### src/rtl/redmule_w_row_feeder.sv
// -----------------------------------------------------------------------------
// redmule_w_row_feeder
//
// Upstream stage of the W buffer. Rows (or scale vectors in quantized mode)
// arrive from the streamer over a valid/ready handshake and are queued in a
// small FIFO. Each time the W buffer asks for a load, the head row is issued
// together with its quantization group index. The block counts accepted and
// loaded rows and pulses done_o once the final row of the job has gone out.
//
// Ports:
//   clk_i, rst_i       clock, synchronous active-high reset
//   clear_i            synchronous soft clear (same effect as rst_i)
//   start_i            one-cycle pulse, latches config and starts a job
//   n_rows_i           rows in the job (sampled at start_i)
//   group_size_i       rows per quant group (sampled at start_i, 0 -> 1)
//   dequant_i          quantized mode (sampled at start_i)
//   in_valid_i/in_ready_o/in_data_i   streamer row handshake
//   buf_ready_i        W buffer requests a load this cycle
//   load_o, w_data_o   load strobe and row data to the W buffer
//   gidx_o             group index accompanying the current load
//   dequant_o          latched quantized mode
//   busy_o             job active (RUN or DONE)
//   done_o             one-cycle pulse after the last row is loaded
// -----------------------------------------------------------------------------
module redmule_w_row_feeder #(
    parameter int unsigned DW        = 288,
    parameter int unsigned DEPTH     = 2,
    parameter int unsigned GID_WIDTH = 8,
    parameter int unsigned CNT_W     = 16,
    localparam int unsigned GW       = (GID_WIDTH > 1) ? $clog2(GID_WIDTH) : 1
) (
    input  logic             clk_i,
    input  logic             rst_i,
    input  logic             clear_i,
    input  logic             start_i,
    input  logic [CNT_W-1:0] n_rows_i,
    input  logic [7:0]       group_size_i,
    input  logic             dequant_i,
    input  logic             in_valid_i,
    output logic             in_ready_o,
    input  logic [DW-1:0]    in_data_i,
    input  logic             buf_ready_i,
    output logic             load_o,
    output logic [DW-1:0]    w_data_o,
    output logic [GW-1:0]    gidx_o,
    output logic             dequant_o,
    output logic             busy_o,
    output logic             done_o
);

    localparam int unsigned PW = (DEPTH > 1) ? $clog2(DEPTH) : 1;

    typedef enum logic [1:0] {
        IDLE = 2'd0,
        RUN  = 2'd1,
        DONE = 2'd2
    } state_t;

    state_t            state;
    logic [CNT_W-1:0]  n_rows_q;
    logic [7:0]        gs_q;
    logic              dequant_q;
    logic [CNT_W-1:0]  accepted_cnt;
    logic [CNT_W-1:0]  loaded_cnt;
    logic [7:0]        grp_cnt;
    logic [GW-1:0]     gidx_q;

    logic [DW-1:0]     mem [DEPTH];
    logic [PW-1:0]     wr_ptr;
    logic [PW-1:0]     rd_ptr;
    logic [PW:0]       fifo_cnt;

    logic              fifo_full;
    logic              fifo_empty;
    logic              push;
    logic              pop;

    assign fifo_full  = (fifo_cnt == (PW+1)'(DEPTH));
    assign fifo_empty = (fifo_cnt == '0);

    // No ready bypass: a full FIFO refuses a row even if a pop happens in the
    // same cycle, which keeps in_ready_o independent of buf_ready_i.
    assign in_ready_o = (state == RUN) && !fifo_full && (accepted_cnt < n_rows_q);
    assign load_o     = (state == RUN) && !fifo_empty && buf_ready_i;

    assign push = in_valid_i && in_ready_o;
    assign pop  = load_o;

    assign w_data_o  = mem[rd_ptr];
    assign gidx_o    = gidx_q;
    assign dequant_o = dequant_q;
    assign busy_o    = (state != IDLE);
    assign done_o    = (state == DONE);

    // Row storage carries no reset; only the pointers define what is valid.
    always_ff @(posedge clk_i) begin
        if (push) begin
            mem[wr_ptr] <= in_data_i;
        end
    end

    // Job control, FIFO bookkeeping, progress counters and group indexing.
    always_ff @(posedge clk_i) begin
        if (rst_i || clear_i) begin
            state        <= IDLE;
            n_rows_q     <= '0;
            gs_q         <= 8'd1;
            dequant_q    <= 1'b0;
            accepted_cnt <= '0;
            loaded_cnt   <= '0;
            grp_cnt      <= '0;
            gidx_q       <= '0;
            wr_ptr       <= '0;
            rd_ptr       <= '0;
            fifo_cnt     <= '0;
        end else begin
            case (state)
                IDLE: begin
                    if (start_i) begin
                        n_rows_q     <= n_rows_i;
                        gs_q         <= (group_size_i == 8'd0) ? 8'd1 : group_size_i;
                        dequant_q    <= dequant_i;
                        accepted_cnt <= '0;
                        loaded_cnt   <= '0;
                        grp_cnt      <= '0;
                        gidx_q       <= '0;
                        state        <= (n_rows_i == '0) ? DONE : RUN;
                    end
                end

                RUN: begin
                    if (push) begin
                        wr_ptr       <= wr_ptr + PW'(1);
                        accepted_cnt <= accepted_cnt + CNT_W'(1);
                    end
                    if (pop) begin
                        rd_ptr     <= rd_ptr + PW'(1);
                        loaded_cnt <= loaded_cnt + CNT_W'(1);
                    end
                    case ({push, pop})
                        2'b10:   fifo_cnt <= fifo_cnt + (PW+1)'(1);
                        2'b01:   fifo_cnt <= fifo_cnt - (PW+1)'(1);
                        default: fifo_cnt <= fifo_cnt;
                    endcase

                    // gidx_q tags the load in flight, so it only advances
                    // after the last row of a group has been issued.
                    if (pop && dequant_q) begin
                        if (grp_cnt == gs_q - 8'd1) begin
                            grp_cnt <= '0;
                            if (gidx_q == GW'(GID_WIDTH - 1)) begin
                                gidx_q <= '0;
                            end else begin
                                gidx_q <= gidx_q + GW'(1);
                            end
                        end else begin
                            grp_cnt <= grp_cnt + 8'd1;
                        end
                    end

                    if (pop && (loaded_cnt == n_rows_q - CNT_W'(1))) begin
                        state <= DONE;
                    end
                end

                DONE: begin
                    state <= IDLE;
                end

                default: begin
                    state <= IDLE;
                end
            endcase
        end
    end

endmodule

### config.mk
export PLATFORM = ihp-sg13g2
export DESIGN_NAME = redmule_w_row_feeder
export DESIGN_NICKNAME = d
export VERILOG_FILES = /design/src/rtl/redmule_w_row_feeder.sv
export SDC_FILE = /design/constraint.sdc
export NUM_CORES = 1
export LEC_CHECK = 0
export BUFFER_PORTS_ARGS = -buffer_cell sg13g2_buf_4
export CAP_MARGIN = 0
export CORE_MARGIN = 18
export CORE_UTILIZATION = 30
export DETAILED_ROUTE_END_ITERATION = 8
export GPL_TIMING_DRIVEN = 0
export PLACE_DENSITY = 0.52
export RECOVER_POWER = 100
export SLEW_MARGIN = 20
export SYNTH_ARGS = -nofsm -noshare
export SYNTH_HDL_FRONTEND = slang
export SYNTH_SLANG_ARGS = --single-unit
export TNS_END_PERCENT = 10
### constraint.sdc
create_clock -name clk_i -period 1.7 [get_ports clk_i]
set_input_delay 0 -clock clk_i [delete_from_list [all_inputs] [get_ports clk_i]]
set_output_delay 0 -clock clk_i [all_outputs]
set_load 0.01 [all_outputs]
# ---- Word-level counts from Yosys, hierarchy flattened
# Memories as Yosys holds them, arrays and structs flattened. A register that Yosys moved wholly into a read port is not among the register bits.
# Index checks and enable logic that the tools add are counted.
dict set report word_totals {
  romBits 0
  latch_bits 0
  mem_count 1
  word_cells 87
  ff_bits 74
  mem_bits_rw 576
  out_inout_bits 296
  input_bits 319
}
# memory words word_bits read_ports rd_ports_with_merged_regs write_ports line
set mem_list {}
lappend mem_list {mem 2 288 1 1 1 68} ;# logic [DW-1:0] mem [DEPTH];
dict set report op_classes {
  n_bitwise 0
  order_cmp 1
  eq_ne 14
  n_mul 0
  muxes 24
  n_addsub 10
  n_div 0
  n_shift 0
  n_reduce_logical 26
}
# cell n
set op_table {}
lappend op_table {{16-bit one-hot mux with 2 select lines} 2}
lappend op_table {{16-bit two-way mux} 3}
lappend op_table {{16-bit by 1-bit adder with 16-bit output (second input constant)} 2}
lappend op_table {{8-bit two-way mux} 4}
lappend op_table {{16-bit == test} 1}
lappend op_table {{16-bit zero test} 1}
lappend op_table {{16-bit less-than comparator} 1}
lappend op_table {{8-bit one-hot mux with 2 select lines} 1}
lappend op_table {{16-bit by 1-bit subtractor with 16-bit output (second input constant)} 1}
lappend op_table {{3-bit two-way mux} 4}
lappend op_table {{2-bit AND reduction} 5}
lappend op_table {{3-bit AND reduction} 3}
lappend op_table {{8-bit by 1-bit adder with 8-bit output (second input constant)} 1}
lappend op_table {{8-bit == test} 1}
lappend op_table {{8-bit zero test} 1}
lappend op_table {{2-bit one-hot mux with 2 select lines} 2}
lappend op_table {{8-bit by 1-bit subtractor with 8-bit output (second input constant)} 1}
lappend op_table {{1-bit logical AND} 7}
lappend op_table {{2-bit == test (second input constant)} 3}
lappend op_table {{2-bit two-way mux} 3}
lappend op_table {{2-bit by 1-bit inequality test with 1-bit output (second input constant)} 3}
lappend op_table {{2-bit inequality test (second input constant)} 3}
lappend op_table {{3-bit one-hot mux with 2 select lines} 1}
lappend op_table {{2-bit nonzero test} 3}
lappend op_table {{11 further kinds} 18}

# ---- Longest topological paths before layout
# Gate-level depths: netlist of the first run.
dict set report depth {
  ltp_word 8
  mapped_depth 14
  mapped_depth_nobuf 8
}

# ---- Least setup slack after synthesis of the first run
# No wires, ideal clock.
dict set report synth_path {
  path_kind {reg2reg}
  startpoint {reg state[1]}
  endpoint {mem mem[1][100]}
  t_arrival_ps 1486
  path_slack_ps 96
  setup_ps 118
  synth_period_minus_slack_ps 1604
  t_required_ps 1582
  stages_incl_launch_ff 15
  n_path_buf 7
  cell_sequence {dfrbpq_1 buf_8 nand2b_2 buf_8 nor3_1 nand2_1 a221oi_1 buf_4 and3_2 buf_8 nand2_2 buf_8 buf_16 buf_16 mux2_1}
}
dict set report synth_via {
  elab_chain_len 6
}
# element line
set synth_lines {}
lappend synth_lines {{start, declared} 59} ;# state_t state;
lappend synth_lines {{start signal, assigned} 127} ;# state <= (n_rows_i == '0) ? DONE : RUN;
lappend synth_lines {{2-bit by 1-bit == test with 1-bit output} 83} ;# assign in_ready_o = (state == RUN) && !fifo_full && (accepted_cnt < n_rows_q);
lappend synth_lines {{1-bit logical AND (2 in series)} 83}
lappend synth_lines {{1-bit logical AND} 86} ;# assign push = in_valid_i && in_ready_o;
lappend synth_lines {{1-bit two-way mux} 97} ;# if (push) begin
lappend synth_lines {{1-bit two-way mux (implied by the code)} 98} ;# mem[wr_ptr] <= in_data_i;
lappend synth_lines {{end, declared} 68}
# Every way passes these cells.

# ---- Worst setup path after layout of the first run
dict set report layout_path {
  startpoint {reg accepted_cnt[9]}
  endpoint {mem mem[0][275]}
}
dict set report layout_via {
  elab_chain_len 5
}
# element line
set layout_lines {}
lappend layout_lines {{start, declared} 63} ;# logic [CNT_W-1:0] accepted_cnt;
lappend layout_lines {{start signal, assigned} 134} ;# accepted_cnt <= accepted_cnt + CNT_W'(1);
lappend layout_lines {{16-bit less-than comparator} 83}
lappend layout_lines {{1-bit logical AND} 83}
lappend layout_lines {{1-bit logical AND} 86}
lappend layout_lines {{1-bit two-way mux} 97}
lappend layout_lines {{1-bit two-way mux (implied by the code)} 98}
# Every way passes these cells.

==> results of run 1 <==
[routing by layer]
| layer | vias up | track usage (%) | part of all wire [%] |
|---|---|---|---|
| Metal5 | - | 0 | 0.011 |
| Metal4 | 2 | 0 | 0.58 |
| Metal3 | 103 | 12.6 | 46 |
| Metal2 | 9200 | 18.0 | 54 |
| Metal1 | 11300 | - | - |
[cell type report]
| type | instances | area [sq um] |
|---|---|---|
| plain buffers | 177 | 4010 |
| clock buffers | 113 | 5130 |
| clock inverters | 2 | 16.3 |
| fillers | 10700 | 103000 |
| inverters | 29 | 165 |
| multi-input cells | 1319 | 20200 |
| flip-flops and latches | 651 | 31900 |
| tie cells | 651 | 4720 |
| repair buffers | 1086 | 17500 |
[critical path, stage by stage, from the launching register on]
cell      delay, ns
dfrbpq_1       0.18
buf_8          0.08
nor2b_2        0.08
a221oi_1       0.11
o21ai_1        0.09
a221oi_1       0.16
buf_4          0.13
and3_2         0.17
nand2b_2       0.08
buf_16         0.11
buf_16         0.08
buf_16         0.07
buf_16         0.07
buf_16         0.08
mux2_1         0.13
[power by group]
| part | internal [mW] | switching, mW | total (mW) |
|---|---|---|---|
| clock | 9.65 | 4.94 | 14.6 |
| combinational | 5.14 | 3.15 | 8.30 |
| sequential | 24.2 | 0.812 | 25.0 |
| total | 39.0 | 8.91 | 47.9 |
[synth_stat cells, drive strengths merged]
cell,n
or4,5
a21oi,51
nand3b,7
and3,5
nor2,57
nor3,16
inv,29
nor4,18
or3,2
tiehi,1
a21o,3
buf,185
xor2,15
and2,8
nand2,83
a221oi,4
nor2b,20
o21ai,30
and4,1
or2,8
nand2b,25
xnor2,29
nand3,26
a22oi,8
dfrbpq,651
nand4,22
mux2,876
[state kept, by name, indices dropped and copies added (netlist names), named ones only]
| register | flops |
|---|---|
| grp_cnt | 8 |
| n_rows_q | 16 |
| accepted_cnt | 16 |
| mem | 576 |
| fifo_cnt | 2 |
| gs_q | 8 |
| state | 2 |
| loaded_cnt | 16 |
| wr_ptr | 1 |
| dequant_o | 1 |
| gidx_o | 3 |
| rd_ptr | 1 |
[what timing repair did]
| item | CTS | global route |
|---|---|---|
| gates resized for setup | 264 | 89 |
| pin swaps | 12 | 21 |
| hold endpoints to repair | 610 | 0 |
| setup buffers | 33 | 14 |
| hold buffers | 318 | 0 |
| endpoints found under the setup margin | 905 | 828 |
[metrics by stage]
stage | setup slack, ns | hold WS [ns] | util [%]
floorplan | 0.0957 | 0.106 | -
global placement | -0.176 | 0.179 | 37.5
detailed placement | -0.936 | 0.175 | 37.9
CTS | -0.165 | 0.000637 | 44.9
global route | -0.213 | 0.00670 | 44.9
finish | -0.0609 | 0.116 | 44.9
[cell families after synthesis]
logic type	Yosys count
mux	876
flops	651
simple gates	303
buf+inv	214
compound gates	96
xor+xnor	44
other cells	1
[final timing paths]
check / slack [ns] / end / depth (start not counted) / from
setup / recovery: -0.06 / mem[0][275] / 14 / accepted_cnt[9]
hold / removal: 0.12 / loaded_cnt[2] / 6 / buf_ready_i
setup reg to reg: -0.06 / mem[0][275] / 14 / accepted_cnt[9]
hold reg to reg: 0.30 / accepted_cnt[15] / 2 / accepted_cnt[15]
==> results.yml, run 1 <==
status:
  status: "finished, violations left"
  violations: "max-fanout violations, negative setup slack"
cts:
  cts_tree: "done"
  numCtsBuffers: 99
  numClockSinks: 651
  clk_latency_ns: 0.36
  clock-root-buffer: "buf_16"
  htreeDepth: 4
  clockBufferDepth: 3
  clkSlewWorstSetupHoldPaths_ns: 0.03
sta:
  final_hold_viol_count: 0
  finalSetupTns_ns: -9.36
  finalMaxSlewViolations: 0
  setup_slack_ns: -0.0609
  setup-violations-final: 463
  rsz0062_at_grt: "yes"
  final.setup_skew_ns: 0.00793
  fin_crit_ns: 1.76
  drv_fanout: 1
  finalCritPeriodShare_pct: 104
  fmax_mhz: 568
  slew_headroom_pct: 81.6
  worst_pin_slew_ns: 0.461
die:
  die_h_microns: 469
  dieArea_sq_um: 220000
  tap_cells: 0
  dieWidth_microns: 469
  boundaryPins: 615
  rows: 114
  start_util_pct: 30.2
  core_area_sq_um: 187000
drt:
  wl_metal3_microns: 58700
  ant_nets: 0
  drcViolationCount: 0
  dr.pass1.iters: 4
  drt_iter0_drc: 647
  num_vias: 20600
  viasPerCell: 5.11
  wl_metal2_microns: 69300
  wirelength_microns: 129000
  metal4WireLength_microns: 743
  wire_per_inst_microns: 31.9
setup_path:
  critPathKind: "reg2reg"
  crit_fanout: 8
  worstSetupEndpointType: "register"
  cp.required_ns: 1.93
  cp-start-kind: "register"
  arrival_ns: 1.99
yosys:
  syn_inst: 2185
  syn_area_per_cell_sq_um: 25.8
  synth_comb_area_leader: "multiplexers"
  synth_area_leaders: "dfrbpq_1 (57%), mux2_1 (28%), buf_16 (4.8%)"
  netlist.area_leader.share_pct: 56.6
  ys_ff_latch: 651
  syn_area_sq_um: 56300
  yosys_warnings: 1
  yosys.area_share.simple_pct: 4.87
  yosysUniqueCellTypes: 42
  ys_seq_area_share_pct: 56.6
  synth_largest_area_cell: "dfrbpq_1"
  synth_mux_area_share_pct: 28.2
  synth_compound_area_share_pct: 1.63
  synth_xor_area_share_pct: 1.13
global_routing:
  grt_pass1_wl_microns: 188000
  track_usage_pct: 7.54
  grt_max_degree: 17
  grt_antenna_before_repair: 1
  grt-ovfl-total: 0
  grt_pass1_vias: 23400
final_layout:
  layout_commonest_cell: "mux2_1"
  syn2layout_area_growth_pct: 48.6
  drive_gt1_share_pct: 22.7
  finalInstanceArea_sq_um: 83700
  final_cell_mix: "mux2_1 (875), tiehi (651), dfrbpq_1 (646), buf_4 (556), dlygate4sd3_1 (318)"
  nNetsFinal: 4333
  antenna_cells: 0
  stdcell_count: 4028
placement:
  gp_congestion: 0.565
  dpl-instance-area_sq_um: 70700
  place.detailed.hpwl_microns: 101000
  port_buffers: 614
  placed_cells: 3556
power:
  p_leak_nw: 7200
  p_total_mw: 47.9
  ir_drop_mv: 10.0
  power_density_nw_per_um2: 573
flow_run:
  drv_cap: 0
worst_hold_path:
  hold_path_class: "in2reg"
(Power assumes the default switching activity.)
==> inputs of run 2 (changes only) <==
--- a/config.mk
+++ b/config.mk
@@ -11,8 +11,7 @@
 export CORE_UTILIZATION = 30
 export DETAILED_ROUTE_END_ITERATION = 8
 export GPL_TIMING_DRIVEN = 0
-export PLACE_DENSITY = 0.52
-export RECOVER_POWER = 100
+export PLACE_DENSITY = 0.51
 export SLEW_MARGIN = 20
 export SYNTH_ARGS = -nofsm -noshare
 export SYNTH_HDL_FRONTEND = slang
==> constraint.sdc (replaced) <==
create_clock -name clk_i -period 2.25 [get_ports clk_i]
set_input_delay 0 -clock clk_i [delete_from_list [all_inputs] [get_ports clk_i]]
set_output_delay 0 -clock clk_i [all_outputs]
set_load 0.01 [all_outputs]
==> results.yml, run 2 (synthesized netlist as in run 1, its figures left out) <==
final_layout:
  fill_cells: 10700
  largest_register_ffs: 576
  layout_commonest_cell: "mux2_1"
  nNetsFinal: 4296
  syn2layout_area_growth_pct: 44.2
  drive_gt1_share_pct: 22.5
  final_cell_mix: "mux2_1 (876), dfrbpq_1 (651), tiehi (651), buf_4 (634), dlygate4sd3_1 (318)"
  antenna_cells: 0
  multiInputGateArea_sq_um: 20200
  layout.area.seq_sq_um: 31900
  stdcell_count: 3990
  largest-register: "mem"
setup_path:
  crit_fanout: 8
  endpoint: "mem[1][245]"
  r2r-end: "mem[1][245]"
  cp-start-kind: "register"
  critPathKind: "reg2reg"
  ff2ff_path_depth: 16
  worstSetupEndpointType: "register"
  cp.required_ns: 2.49
  regToRegStartpoint: "state[1]"
  crit_start: "state[1]"
  rrSetupSlack_ns: 0.13
  arrival_ns: 2.35
sta:
  final_hold_viol_count: 0
  worst_pin_slew_ns: 0.324
  hold_ws_ns: 0.0975
  slew_headroom_pct: 87.1
  finalMaxSlewViolations: 0
  setup-violations-final: 0
  fin_crit_ns: 2.12
  setup_slack_ns: 0.131
  fmax_mhz: 472
  rsz0062_at_grt: "no"
  drv_fanout: 1
  finalCritPeriodShare_pct: 94.2
  final.setup_skew_ns: 0.00987
placement:
  gp_congestion: 0.578
  dpl_worst_slack_ns: -0.315
  place.detailed.hpwl_microns: 103000
  port_buffers: 614
  placed_cells: 3556
power:
  p_sw_mw: 6.81
  seq_power_share_pct: 51.7
  p_leak_nw: 7310
  ir_drop_mv: 7.47
  power_density_nw_per_um2: 450
  pwr-share-clk_pct: 30.3
  intPower_mw: 29.7
  p_sw_share_pct: 18.6
  power_frac_comb_pct: 17.9
die:
  dieWidth_microns: 469
  dieArea_sq_um: 220000
  rows: 114
  tap_cells: 0
  core_area_sq_um: 187000
  die_h_microns: 469
  start_util_pct: 30.2
  boundaryPins: 615
drt:
  viasPerCell: 5.14
  num_vias: 20500
  wirelength_microns: 130000
  drt_iter0_drc: 574
  ant_nets: 0
  dr.pass1.iters: 4
  drcViolationCount: 0
  wire_per_inst_microns: 32.6
cts:
  numCtsBuffers: 99
  htreeDepth: 4
  cts_tree: "done"
  clockBufferDepth: 3
  clk_latency_ns: 0.36
  numClockSinks: 651
  clock-root-buffer: "buf_16"
  clkSlewWorstSetupHoldPaths_ns: 0.03
status:
  status: "finished, violations left"
  violations: "max-fanout violations"
worst_hold_path:
  whs_path_depth: 6
  hold_path_class: "in2reg"
global_routing:
  grt_pass1_vias: 23400
  grt_max_degree: 17
  track_usage_pct: 7.57
  grt_antenna_before_repair: 1
  grt-ovfl-total: 0
  grt_pass1_wl_microns: 187000
flow_run:
  drv_cap: 0
[run 2: layer usage]
layer | global-route usage (%) | part of all wire, % | wire length, microns | vias up
Metal2 | 16.6 | 49 | 63900 | 9204
Metal4 | 0.0885 | 1.0 | 1330 | 6
Metal1 | - | - | - | 11200
Metal3 | 13.8 | 50 | 64600 | 113
Metal5 | 0 | 0.17 | 215 | -
[run 2: cell type report]
cell class	count	area share [%]
inverter	29	0.206
clock buffer	114	6.37
timing repair buffer	1041	18.5
multi-input combinational	1319	24.9
tie	651	5.82
buffer	185	5.00
sequential	651	39.3
[run 2: worst max-delay path: stages, from the launching register on]
cell	delay, ns
dfrbpq_1	0.18
buf_8	0.09
nand2b_2	0.11
buf_8	0.08
buf_4	0.10
nor3_1	0.11
nand2_1	0.06
a221oi_1	0.10
buf_4	0.14
and3_2	0.15
buf_8	0.08
nand2_2	0.06
buf_8	0.13
buf_16	0.12
buf_16	0.08
buf_1	0.20
mux2_1	0.19
[run 2: stage by stage]
stage                     area, sq um  power [mW]  util [%]  TNS, ns
after floorplan                 61000        21.7         -        0
after global placement          70000        25.3      37.5        0
after detailed placement        70700        25.3      37.9   -12.78
after CTS                       81100        36.9      43.5        0
after global routing            81200        37.9      43.5        0
final                           81200        36.6      43.5        0
[run 2: worst min path at each step]
stage	startpoint	end
after detailed placement	dequant_i	dequant_o
after floorplan	dequant_i	dequant_o
after CTS	buf_ready_i	loaded_cnt[1]
final	buf_ready_i	loaded_cnt[1]
after global routing	buf_ready_i	fifo_cnt[1]
after global placement	dequant_i	dequant_o
[run 2: repair_timing]
action,4_1_cts,5_1_grt
endpoints found under the hold margin,607,0
gates resized for setup,10,34
setup buffers,0,2
endpoints found under the setup margin,229,423
hold buffers,318,0
[run 2: power groups by stage]
stage | clock, mW | combinational, mW | sequential [mW]
floorplan | 0 | 2.84 | 18.8
global placement | 0 | 6.23 | 19.0
finish | 11.1 | 6.55 | 18.9
global route | 11.8 | 7.07 | 19.1
detailed placement | 0 | 6.23 | 19.1
CTS | 11.3 | 6.67 | 18.9
